### src/rtl/puzzle_runner_if.sv
// puzzle_runner_if: host-side and puzzle-side signals of one puzzle run controller.
// master: host/sequencer side (drives go, sees results) plus puzzle outputs stopped/colour.
// slave: the run controller itself.
interface puzzle_runner_if #(
  parameter int LOG_DEPTH = 8,
  parameter int CW        = 16
);
  localparam int LCW = $clog2(LOG_DEPTH + 1);

  logic                 go;
  logic                 busy;
  logic                 done;
  logic                 start;
  logic                 stopped;
  logic                 colour;
  logic                 result_colour;
  logic                 result_timeout;
  logic [CW-1:0]        run_cycles;
  logic [LOG_DEPTH-1:0] colour_log;
  logic [LCW-1:0]       log_count;

  modport master (
    output go, stopped, colour,
    input  busy, done, start, result_colour, result_timeout,
           run_cycles, colour_log, log_count
  );

  modport slave (
    input  go, stopped, colour,
    output busy, done, start, result_colour, result_timeout,
           run_cycles, colour_log, log_count
  );
endinterface

### src/rtl/puzzle_runner.sv
// puzzle_runner: pulses puzzle start, masks stopped while settling, waits for stop/timeout, reports result.
// Latency: go at edge k -> start/busy from edge k; done earliest START_W+SETTLE+1 cycles later.
// Backpressure: none; go is sampled only in IDLE and is otherwise dropped, not queued.
// Ports: clk, rst (sync, active-high); bus.go/busy/done to host; bus.start/stopped/colour to puzzle;
//        bus.result_colour/result_timeout/run_cycles/colour_log/log_count hold until the next run starts.
module puzzle_runner #(
  parameter int START_W   = 2,
  parameter int SETTLE    = 4,
  parameter int TIMEOUT   = 255,
  parameter int LOG_DEPTH = 8,
  parameter int CW        = 16
) (
  input  logic            clk,
  input  logic            rst,
  puzzle_runner_if.slave  bus
);

  localparam int LCW   = $clog2(LOG_DEPTH + 1);
  localparam int PMAX0 = (START_W > SETTLE) ? START_W : SETTLE;
  localparam int PMAX  = (PMAX0 > TIMEOUT) ? PMAX0 : TIMEOUT;
  localparam int PW    = $clog2(PMAX + 1);

  typedef enum logic [2:0] {
    ST_IDLE,
    ST_START,
    ST_SETTLE,
    ST_WAIT,
    ST_DONE
  } state_t;

  state_t               state_q, state_d;
  logic [PW-1:0]        cnt_q, cnt_d;
  logic                 res_col_q, res_col_d;
  logic                 res_to_q, res_to_d;
  logic [CW-1:0]        run_q, run_d;
  logic [LOG_DEPTH-1:0] log_q, log_d;
  logic [LCW-1:0]       lcnt_q, lcnt_d;

  // Two-flop synchronisers for the asynchronous puzzle outputs; col_prev_q
  // holds last cycle's synchronised colour for transition detection.
  logic stp_s1_q, stp_s2_q;
  logic col_s1_q, col_s2_q;
  logic col_prev_q;

  always_comb begin
    state_d   = state_q;
    cnt_d     = cnt_q;
    res_col_d = res_col_q;
    res_to_d  = res_to_q;
    run_d     = run_q;
    log_d     = log_q;
    lcnt_d    = lcnt_q;

    // Run length and colour log only advance while the ball chain is live.
    if (state_q == ST_SETTLE || state_q == ST_WAIT) begin
      if (run_q != {CW{1'b1}}) begin
        run_d = run_q + 1'b1;
      end
      if (col_s2_q != col_prev_q) begin
        log_d = (log_q << 1) | LOG_DEPTH'(col_s2_q);
        if (lcnt_q != LCW'(LOG_DEPTH)) begin
          lcnt_d = lcnt_q + 1'b1;
        end
      end
    end

    case (state_q)
      ST_IDLE: begin
        if (bus.go) begin
          state_d  = ST_START;
          cnt_d    = PW'(START_W);
          run_d    = '0;
          log_d    = '0;
          lcnt_d   = '0;
          res_to_d = 1'b0;
        end
      end
      ST_START: begin
        if (cnt_q == PW'(1)) begin
          if (SETTLE == 0) begin
            state_d = ST_WAIT;
            cnt_d   = PW'(TIMEOUT);
          end else begin
            state_d = ST_SETTLE;
            cnt_d   = PW'(SETTLE);
          end
        end else begin
          cnt_d = cnt_q - 1'b1;
        end
      end
      ST_SETTLE: begin
        if (cnt_q == PW'(1)) begin
          state_d = ST_WAIT;
          cnt_d   = PW'(TIMEOUT);
        end else begin
          cnt_d = cnt_q - 1'b1;
        end
      end
      ST_WAIT: begin
        // Stop is tested first so it wins over a coincident timeout.
        if (stp_s2_q) begin
          state_d   = ST_DONE;
          res_col_d = col_s2_q;
          res_to_d  = 1'b0;
        end else if (cnt_q == PW'(1)) begin
          state_d   = ST_DONE;
          res_col_d = col_s2_q;
          res_to_d  = 1'b1;
        end else begin
          cnt_d = cnt_q - 1'b1;
        end
      end
      ST_DONE: begin
        state_d = ST_IDLE;
      end
      default: begin
        state_d = ST_IDLE;
      end
    endcase
  end

  always_ff @(posedge clk) begin
    if (rst) begin
      state_q    <= ST_IDLE;
      cnt_q      <= '0;
      res_col_q  <= 1'b0;
      res_to_q   <= 1'b0;
      run_q      <= '0;
      log_q      <= '0;
      lcnt_q     <= '0;
      stp_s1_q   <= 1'b0;
      stp_s2_q   <= 1'b0;
      col_s1_q   <= 1'b0;
      col_s2_q   <= 1'b0;
      col_prev_q <= 1'b0;
    end else begin
      state_q    <= state_d;
      cnt_q      <= cnt_d;
      res_col_q  <= res_col_d;
      res_to_q   <= res_to_d;
      run_q      <= run_d;
      log_q      <= log_d;
      lcnt_q     <= lcnt_d;
      stp_s1_q   <= bus.stopped;
      stp_s2_q   <= stp_s1_q;
      col_s1_q   <= bus.colour;
      col_s2_q   <= col_s1_q;
      col_prev_q <= col_s2_q;
    end
  end

  // Control outputs are pure decodes of the state register.
  assign bus.start          = (state_q == ST_START);
  assign bus.busy           = (state_q == ST_START) || (state_q == ST_SETTLE) || (state_q == ST_WAIT);
  assign bus.done           = (state_q == ST_DONE);
  assign bus.result_colour  = res_col_q;
  assign bus.result_timeout = res_to_q;
  assign bus.run_cycles     = run_q;
  assign bus.colour_log     = log_q;
  assign bus.log_count      = lcnt_q;

endmodule

### src/flat_wrapper.sv
// flat-port wrapper written by rule: the top's interface ports become plain ports
module puzzle_runner_flat 
#(
  parameter int START_W   = 2,
  parameter int SETTLE    = 4,
  parameter int TIMEOUT   = 255,
  parameter int LOG_DEPTH = 8,
  parameter int CW        = 16
)
  (clk, rst, bus_go, bus_stopped, bus_colour, bus_busy, bus_done, bus_start, bus_result_colour, bus_result_timeout, bus_run_cycles, bus_colour_log, bus_log_count);
  puzzle_runner_if #(.LOG_DEPTH(LOG_DEPTH), .CW(CW)) bus_i ();
  input  logic clk;
  input  logic rst;
  input wire logic [$bits(bus_i.go)-1:0] bus_go;
  input wire logic [$bits(bus_i.stopped)-1:0] bus_stopped;
  input wire logic [$bits(bus_i.colour)-1:0] bus_colour;
  output wire logic [$bits(bus_i.busy)-1:0] bus_busy;
  output wire logic [$bits(bus_i.done)-1:0] bus_done;
  output wire logic [$bits(bus_i.start)-1:0] bus_start;
  output wire logic [$bits(bus_i.result_colour)-1:0] bus_result_colour;
  output wire logic [$bits(bus_i.result_timeout)-1:0] bus_result_timeout;
  output wire logic [$bits(bus_i.run_cycles)-1:0] bus_run_cycles;
  output wire logic [$bits(bus_i.colour_log)-1:0] bus_colour_log;
  output wire logic [$bits(bus_i.log_count)-1:0] bus_log_count;
  assign bus_i.go = bus_go;
  assign bus_i.stopped = bus_stopped;
  assign bus_i.colour = bus_colour;
  assign bus_busy = bus_i.busy;
  assign bus_done = bus_i.done;
  assign bus_start = bus_i.start;
  assign bus_result_colour = bus_i.result_colour;
  assign bus_result_timeout = bus_i.result_timeout;
  assign bus_run_cycles = bus_i.run_cycles;
  assign bus_colour_log = bus_i.colour_log;
  assign bus_log_count = bus_i.log_count;
  puzzle_runner #(.START_W(START_W), .SETTLE(SETTLE), .TIMEOUT(TIMEOUT), .LOG_DEPTH(LOG_DEPTH), .CW(CW)) u_core (.clk(clk), .rst(rst), .bus(bus_i));
endmodule
### config.mk
export PLATFORM = ihp-sg13g2
export DESIGN_NAME = puzzle_runner_flat
export DESIGN_NICKNAME = d
export VERILOG_FILES = /design/src/rtl/puzzle_runner_if.sv /design/src/rtl/puzzle_runner.sv /design/src/flat_wrapper.sv
export SDC_FILE = /design/constraint.sdc
export NUM_CORES = 1
export LEC_CHECK = 0
export BUFFER_PORTS_ARGS = -buffer_cell sg13g2_buf_2
export CORE_AREA = 22 22 120 113
export DETAILED_ROUTE_END_ITERATION = 8
export DIE_AREA = 0 0 142 135
export PLACE_DENSITY = 0.72
export SETUP_SLACK_MARGIN = 0.4
export SLEW_MARGIN = 20
export SYNTH_ARGS = -nofsm -noshare
export SYNTH_HDL_FRONTEND = slang
export SYNTH_SLANG_ARGS = --single-unit
export TNS_END_PERCENT = 5
### constraint.sdc
create_clock -name clk -period 1.4 [get_ports clk]
set_input_delay 0.07 -clock clk [delete_from_list [all_inputs] [get_ports clk]]
set_output_delay 0.07 -clock clk [all_outputs]
set_load 0.005 [all_outputs]
==> results of run 1 <==
==> cells in the mapped netlist <==
library cell,instances
a21o_1,2
a21oi_1,26
a21oi_2,1
a221oi_1,4
a22oi_1,3
and2_1,4
and3_1,5
and4_1,3
and4_2,1
buf_1,8
buf_2,3
dfrbpq_1,46
inv_1,12
mux2_1,2
nand2_1,16
nand2b_1,5
nand3_1,8
nand3b_1,2
nand4_1,3
nor2_1,32
nor2b_1,14
nor3_1,16
nor3_2,3
nor4_1,3
o21ai_1,25
or2_1,2
or3_1,2
tiehi,1
xnor2_1,2
xor2_1,3
==> layout make-up <==
type	count	area, um^2	share of cell area, %
Timing Repair Buffer	73	657	12.3
Clock inverter	2	10.9	0.204
Inverter	12	65.3	1.22
Sequential cell	46	2270	42.5
Multi-Input combinational cell	187	1830	34.3
Clock buffer	14	167	3.13
Tie cell	46	334	6.26
==> path summary, 6_finish.rpt <==
check,start,end,slack [ns],cells after the start
worst max-delay path,u_core.bus.run_cycles[3],u_core.bus.run_cycles[7],0.29,6
worst min-delay path,rst,u_core.cnt_q[1],0.01,2
worst max register to register,u_core.bus.run_cycles[3],u_core.bus.run_cycles[7],0.29,6
worst min register to register,u_core.stp_s1_q,u_core.stp_s2_q,0.26,1
==> registers in the layout (all words and copies together) (netlist names), 3 cells and up <==
name and flops:
u_core.bus.colour_log 8, u_core.bus.log_count 4, u_core.bus.run_cycles 16, u_core.cnt_q 8
u_core.state_q 3
==> layout by cell type, fill, tap and decap left out, drive strengths merged <==
cell,count
nor2b,14
nor2,32
nand3,8
tiehi,46
nand2,16
and2,4
nor3,19
nand4,3
dfrbpq,46
xnor2,2
nand2b,5
nand3b,2
a22oi,3
buf,85
and4,4
and3,5
o21ai,25
or3,2
or2,2
mux2,2
nor4,3
inv,14
xor2,3
dlygate4sd3,2
a21o,2
a21oi,27
a221oi,4
==> per-layer routing <==
layer / vias up / routed length [um] / part of all wire, %
Metal1: 1127 / - / -
Metal3: 37 / 3150 / 41
Metal2: 887 / 4470 / 58
Metal4: 0 / 114 / 1.5
Metal5: - / 0 / 0
==> metrics by stage <==
step / worst slack [ns] / power, mW / area (um^2) / utilization (%) / std cells
final: 0.289 / 2.61 / 5340 / 62.7 / 380
after detailed placement: 0.134 / 2.02 / 4880 / 57.4 / 343
after floorplan: 0.270 / 1.98 / 4520 / - / 302
after CTS: 0.306 / 2.61 / 5270 / 61.9 / 378
after global routing: 0.191 / 2.71 / 5340 / 62.7 / 380
after global placement: 0.188 / 2.02 / 4880 / 57.4 / 343
==> worst register-to-register path: cells and delay by family, from the launching register on <==
family | cells | stage delay (ns)
DFF | 1 | 0.23
AOI/OAI and AO/OA | 1 | 0.08
and+or+nand+nor | 4 | 0.57
buffers and inverters | 1 | 0.10
==> cell families (layout without fill, tap and decap cells) <==
kind of cell              Yosys count  after routing  share of synthesized area [%]
and+or+nand+nor                   119            119                           25.8
AOI/OAI and AO/OA                  61             61                           14.1
DFF                                46             46                           53.7
buffers and inverters              23            101                           3.59
xor gates and xnor gates            5              5                           1.73
muxes                               2              2                          0.865
other                               1             46                          0.173
==> power groups by stage <==
| stage | Sequential, mW | Combinational, mW | Clock (mW) |
|---|---|---|---|
| finish | 1.84 | 0.189 | 0.580 |
| global route | 1.84 | 0.212 | 0.656 |
| CTS | 1.83 | 0.179 | 0.603 |
| detailed placement | 1.86 | 0.169 | 0 |
| global placement | 1.85 | 0.170 | 0 |
| floorplan | 1.85 | 0.131 | 0 |
==> what timing repair did <==
item,4_1_cts,5_1_grt
hold buffers,2,0
pin swaps,11,4
resized for setup,17,7
setup endpoints to repair,42,43
hold endpoints to repair,2,0
setup buffers,17,2
==> metrics.md, run 1 <==
| Metric | Value |
|---|---|
| Outcome | `completed` |
| WP buf/inv | `1` |
| Routed wire length | `around 7700 um` |
| Clk network pwr share | `22.2%` |
| Clock H-tree levels | `3` |
| Combinational share of power | `7.2%` |
| Fill count | `445` |
| Final setup TNS | `0 ns` |
| Die H | `135 um` |
| Slowest-stage cell, CP | `dfrbpq_1` |
| CTS tree | `built` |
| HP Class | `input pin to flop` |
| Cell Rows | `23` |
| Max Buffers Root-to-Sink | `2` |
| Slew Viols, Final | `0` |
| Avg Vias per Cell | `5.40` |
| Final hold vios | `0` |
| Final period util | `approximately four fifths` |
| Metal4 Usage GRT | `0%` |
| Core Area | `8510 um^2` |
| Grt ovf | `0` |
| Share of cells above drive strength 1 | `roughly 21%` |
| Final setup viols | `0` |
| Worst EP arrival | `about 1.2 ns` |
| Sequential Power Share | `a little over two thirds` |
| Switching share of total power | `16.7%` |
| Largest net degree at the start of global routing | `9` |
| Layout Area Growth over Synthesis | `27.2%` |
| Max_cap viols | `0` |
| CP startpoint kind | `flop` |
| Io pins | `38` |
| CP Capture Type | `flop` |
| Mean post-synth cell area | `between 15 and 20 um^2` |
| Max-fanout violation count | `0` |
| Cell family with most CP delay | `simple AND/OR/NAND/NOR gates` |
| Syn Std Cell Area | `about 4200 um^2` |
| Final nets | `380` |
| Worst-Skew Late Latency | `around 0.23 ns` |
| Crit-path max FO | `5` |
| RD Place Congestion | `~0.48` |
| Total track usage | `5.81%` |
| Max incr delay on CP | `0.23 ns` |
| Clk sink count | `46` |
| Setup Crit Path Kind | `flop to flop` |
| Slew margin rel. | `between 90% and 100%` |
| Top cell type's share of synthesized area | `53.7%` |
| Crit path cell chain | `nand3_1 > buf_1 > nor3_2 > and3_1 > nor2b_1 > a21oi_1` |
| DR vias | `around 2100` |
| Final ANT Viol Nets | `0` |
| Critical Path RT | `approximately 1.5 ns` |
| Ant diodes | `0` |
| Seq/Total Area, Yosys | `between 50% and 60%` |
| Port bufs | `37` |
| Vias in the first global route | `roughly 2100` |
| Skew final | `0.00731 ns` |
| Clock-pin transition on the worst setup and hold timing paths | `~0.050 ns` |
| Grt Metal2 use | `15.6%` |
| Cells after Synth | `257` |
| Hold WS | `0.0130 ns` |
| Largest cells by area after synthesis | `dfrbpq_1 54%, a21oi_1 5.6%, nor2_1 5.5%` |
| IR drop worst, VDD | `approximately 0.0074 V` |
| Initial drt markers | `115` |
| Min Tclk post-route | `approximately 1.1 ns` |
| Full die area | `19200 um^2` |
| Distinct cells, synth | `30` |
| TritonCTS buffer count | `9` |
| Number of synthesized register bits | `46` |
| Max Fclk | `900 MHz` |
| CTS root buf | `buf_4` |
| Sw power | `435 uW` |
| Hpwl dp | `between 5000 and 6000 um` |
| DR pass1 iterations | `4` |
| Tapcells | `0` |
| Pwr dens | `488 nW/um^2` |
| Worst slew pin tran | `0.232 ns` |
| Yosys top cell by area | `dfrbpq_1` |
| Synth warnings | `1` |
| DR DRC count | `0` |
| Internal | `2.17 mW` |
| WL per Instance | `20.4 um` |
| Die Span X | `142 um` |
| RSZ-0062 raised after global routing | `true` |
| First-pass GRT wire length | `around 12000 um` |
| Most Crowded Layer GR | `Metal2` |
| Antenna violations before repair | `0` |
| Initial Util | `between 40% and 50%` |
| GR Layer Usage Metal3 | `under 10%` |
| Pleak | `223 nW` |
No activity file was read; power rests on OpenSTA's default activity.
==> run 2: changes to the inputs <==
Settings changed: PLACE_DENSITY 0.72 to 0.75.
Clock period 1.4 ns to 1 ns, I/O delays scaled along.
==> metrics.md, run 2 (same netlist as run 1, synthesis figures left out) <==
| Metric | Value |
|---|---|
| Outcome | `finished with violations` |
| Failing checks | `setup timing` |
| Routed wire length | `8450 um` |
| Hold WS | `0.0866 ns` |
| RSZ-0062 raised after global routing | `true` |
| CP startpoint kind | `flop` |
| TritonCTS buffer count | `9` |
| CP Capture Type | `flop` |
| Core Area | `roughly 8500 um^2` |
| Final hold vios | `0` |
| Cell Rows | `23` |
| Final setup viols | `24` |
| Internal | `3.10 mW` |
| Worst EP arrival | `between 1 and 1.5 ns` |
| Clock-pin transition on the worst setup and hold timing paths | `0.05 ns` |
| Total track usage | `6.23%` |
| Final WS setup | `-0.0925 ns` |
| Critical hold path startpoint | `rst` |
| Critical Path RT | `1.11 ns` |
| First-pass GRT wire length | `13400 um` |
| Leading cell type in the layout, fill and taps excluded | `buf_2` |
| DR DRC count | `0` |
| Antenna violations before repair | `0` |
| Pleak | `195 nW` |
| Switching share of total power | `17.0%` |
| Crit-path max FO | `6` |
| Vias in the first global route | `2232` |
| Hpwl dp | `6330 um` |
| Ant diodes | `0` |
| CP startpoint | `u_core.state_q[1]` |
| Max FFs per register | `16` |
| IR drop worst, VDD | `between 0.005 and 0.006 V` |
| Setup Crit Path Kind | `flop to flop` |
| Full die area | `roughly 19000 um^2` |
| WP buf/inv | `0` |
| Worst-Skew Late Latency | `between 0.2 and 0.25 ns` |
| Largest net degree at the start of global routing | `9` |
| Avg Vias per Cell | `5.16` |
| Initial Util | `49.3%` |
| Min Tclk post-route | `between 1 and 1.5 ns` |
| Max incr delay on CP | `0.21 ns` |
| Cell family with most CP delay | `simple AND/OR/NAND/NOR gates` |
| Clock H-tree levels | `3` |
| Clk sink count | `46` |
| Max Buffers Root-to-Sink | `2` |
| Final nets | `426` |
| Initial drt markers | `117` |
| Tapcells | `0` |
| DR pass1 iterations | `4` |
| Slew Viols, Final | `0` |
| Final ANT Viol Nets | `0` |
| Max Fclk | `915 MHz` |
| Worst slew pin tran | `0.213 ns` |
| Layout Area Growth over Synthesis | `42.1%` |
| HP Class | `input pin to flop` |
| Critical register-to-register path startpoint | `u_core.state_q[1]` |
| CTS root buf | `buf_4` |
| Combinational share of power | `under 10%` |
| Commonest cells after routing, fill and taps aside | `55 x buf_2, 51 x buf_1, 46 x tiehi` |
| Die H | `around 140 um` |
| Sw power | `635 uW` |
| Crit path cell chain | `nand3b_1 > or3_1 > nor3_2 > and4_1 > nor3_1` |
| Grt ovf | `0` |
| Pwr dens | `between 600 and 700 nW/um^2` |
| CTS tree | `built` |
| RD Place Congestion | `0.478` |
| Skew final | `0.00869 ns` |
| Io pins | `38` |
| Final design utilization | `70.0%` |
| Max-fanout violation count | `0` |
| Slew margin rel. | `91.5%` |
| WL per Instance | `a little under 20 um` |
| Max_cap viols | `0` |
| Port bufs | `37` |
| Slowest-stage cell, CP | `dfrbpq_2` |
| Share of cells above drive strength 1 | `30.0%` |
| Final period util | `109%` |
| Clk network pwr share | `between 20% and 30%` |
| DR vias | `about 2200` |
| Sequential Power Share | `68.5%` |
| Die Span X | `142 um` |
run 2: cell types whose count changed in the layout (fill, tap and decap cells not counted), sizes merged:
cell,change
buf,+43
dlygate4sd3,+3
run 2: path summary, 6_finish.rpt:
path / end / slack (ns) / depth (start not counted)
max: u_core.bus.run_cycles[14] / -0.09 / 5
min reg2reg: u_core.col_s2_q / 0.27 / 1
max reg2reg: u_core.bus.run_cycles[14] / -0.09 / 5
min: u_core.bus.log_count[0] / 0.09 / 3
run 2: area by class of cell:
type / instances / area [um^2]
Clock buffer: 14 / 167
Fill cell: 427 / 2550
Clock inverter: 2 / 10.9
Timing Repair Buffer: 119 / 1180
Inverter: 12 / 67.1
Sequential cell: 46 / 2290
Multi-Input combinational cell: 187 / 1910
Tie cell: 46 / 334
run 2: timing repair:
action                                  in CTS  in global routing
hold buffers                                 5                  0
gates cloned                                 0                  0
setup buffers                                4                  0
gates resized for setup                     39                 38
pin swaps                                   29                 14
endpoints found under the setup margin      62                 73
hold endpoints to repair                     4                  0
run 2: per-layer routing:
layer | vias to the layer above | global-route usage (%) | wire length [um]
Metal4 | 0 | 0 | 207
Metal5 | - | 0 | 0
Metal3 | 39 | 9.38 | 3330
Metal1 | 1220 | - | -
Metal2 | 939 | 16.4 | 4910
run 2: power by group through the flow:
stage	combinational [mW]	clock, mW	sequential (mW)
2_1_floorplan	0.184	0	2.59
3_3_place_gp	0.296	0	2.58
3_5_place_dp	0.300	0	2.58
4_1_cts	0.336	0.832	2.55
5_1_grt	0.401	0.897	2.56
6_report	0.363	0.813	2.56
run 2: worst min-delay path, delay by kind of cell:
kind                   cells  cell delay [ns]
AO/OA/AOI/OAI              2             0.16
buffers and inverters      1             0.08
run 2: metrics by stage:
step           cells  setup WS, ns  power, mW  area [um^2]  setup TNS [ns]
2_1_floorplan    302        -0.125       2.77         4530           -1.95
3_3_place_gp     401       -0.0806       2.88         5370           -1.61
3_5_place_dp     401        -0.121       2.88         5370           -2.56
4_1_cts          426       -0.0887       3.72         5820           -1.07
5_1_grt          426        -0.172       3.86         5960           -3.11
6_report         426       -0.0925       3.73         5960           -1.22
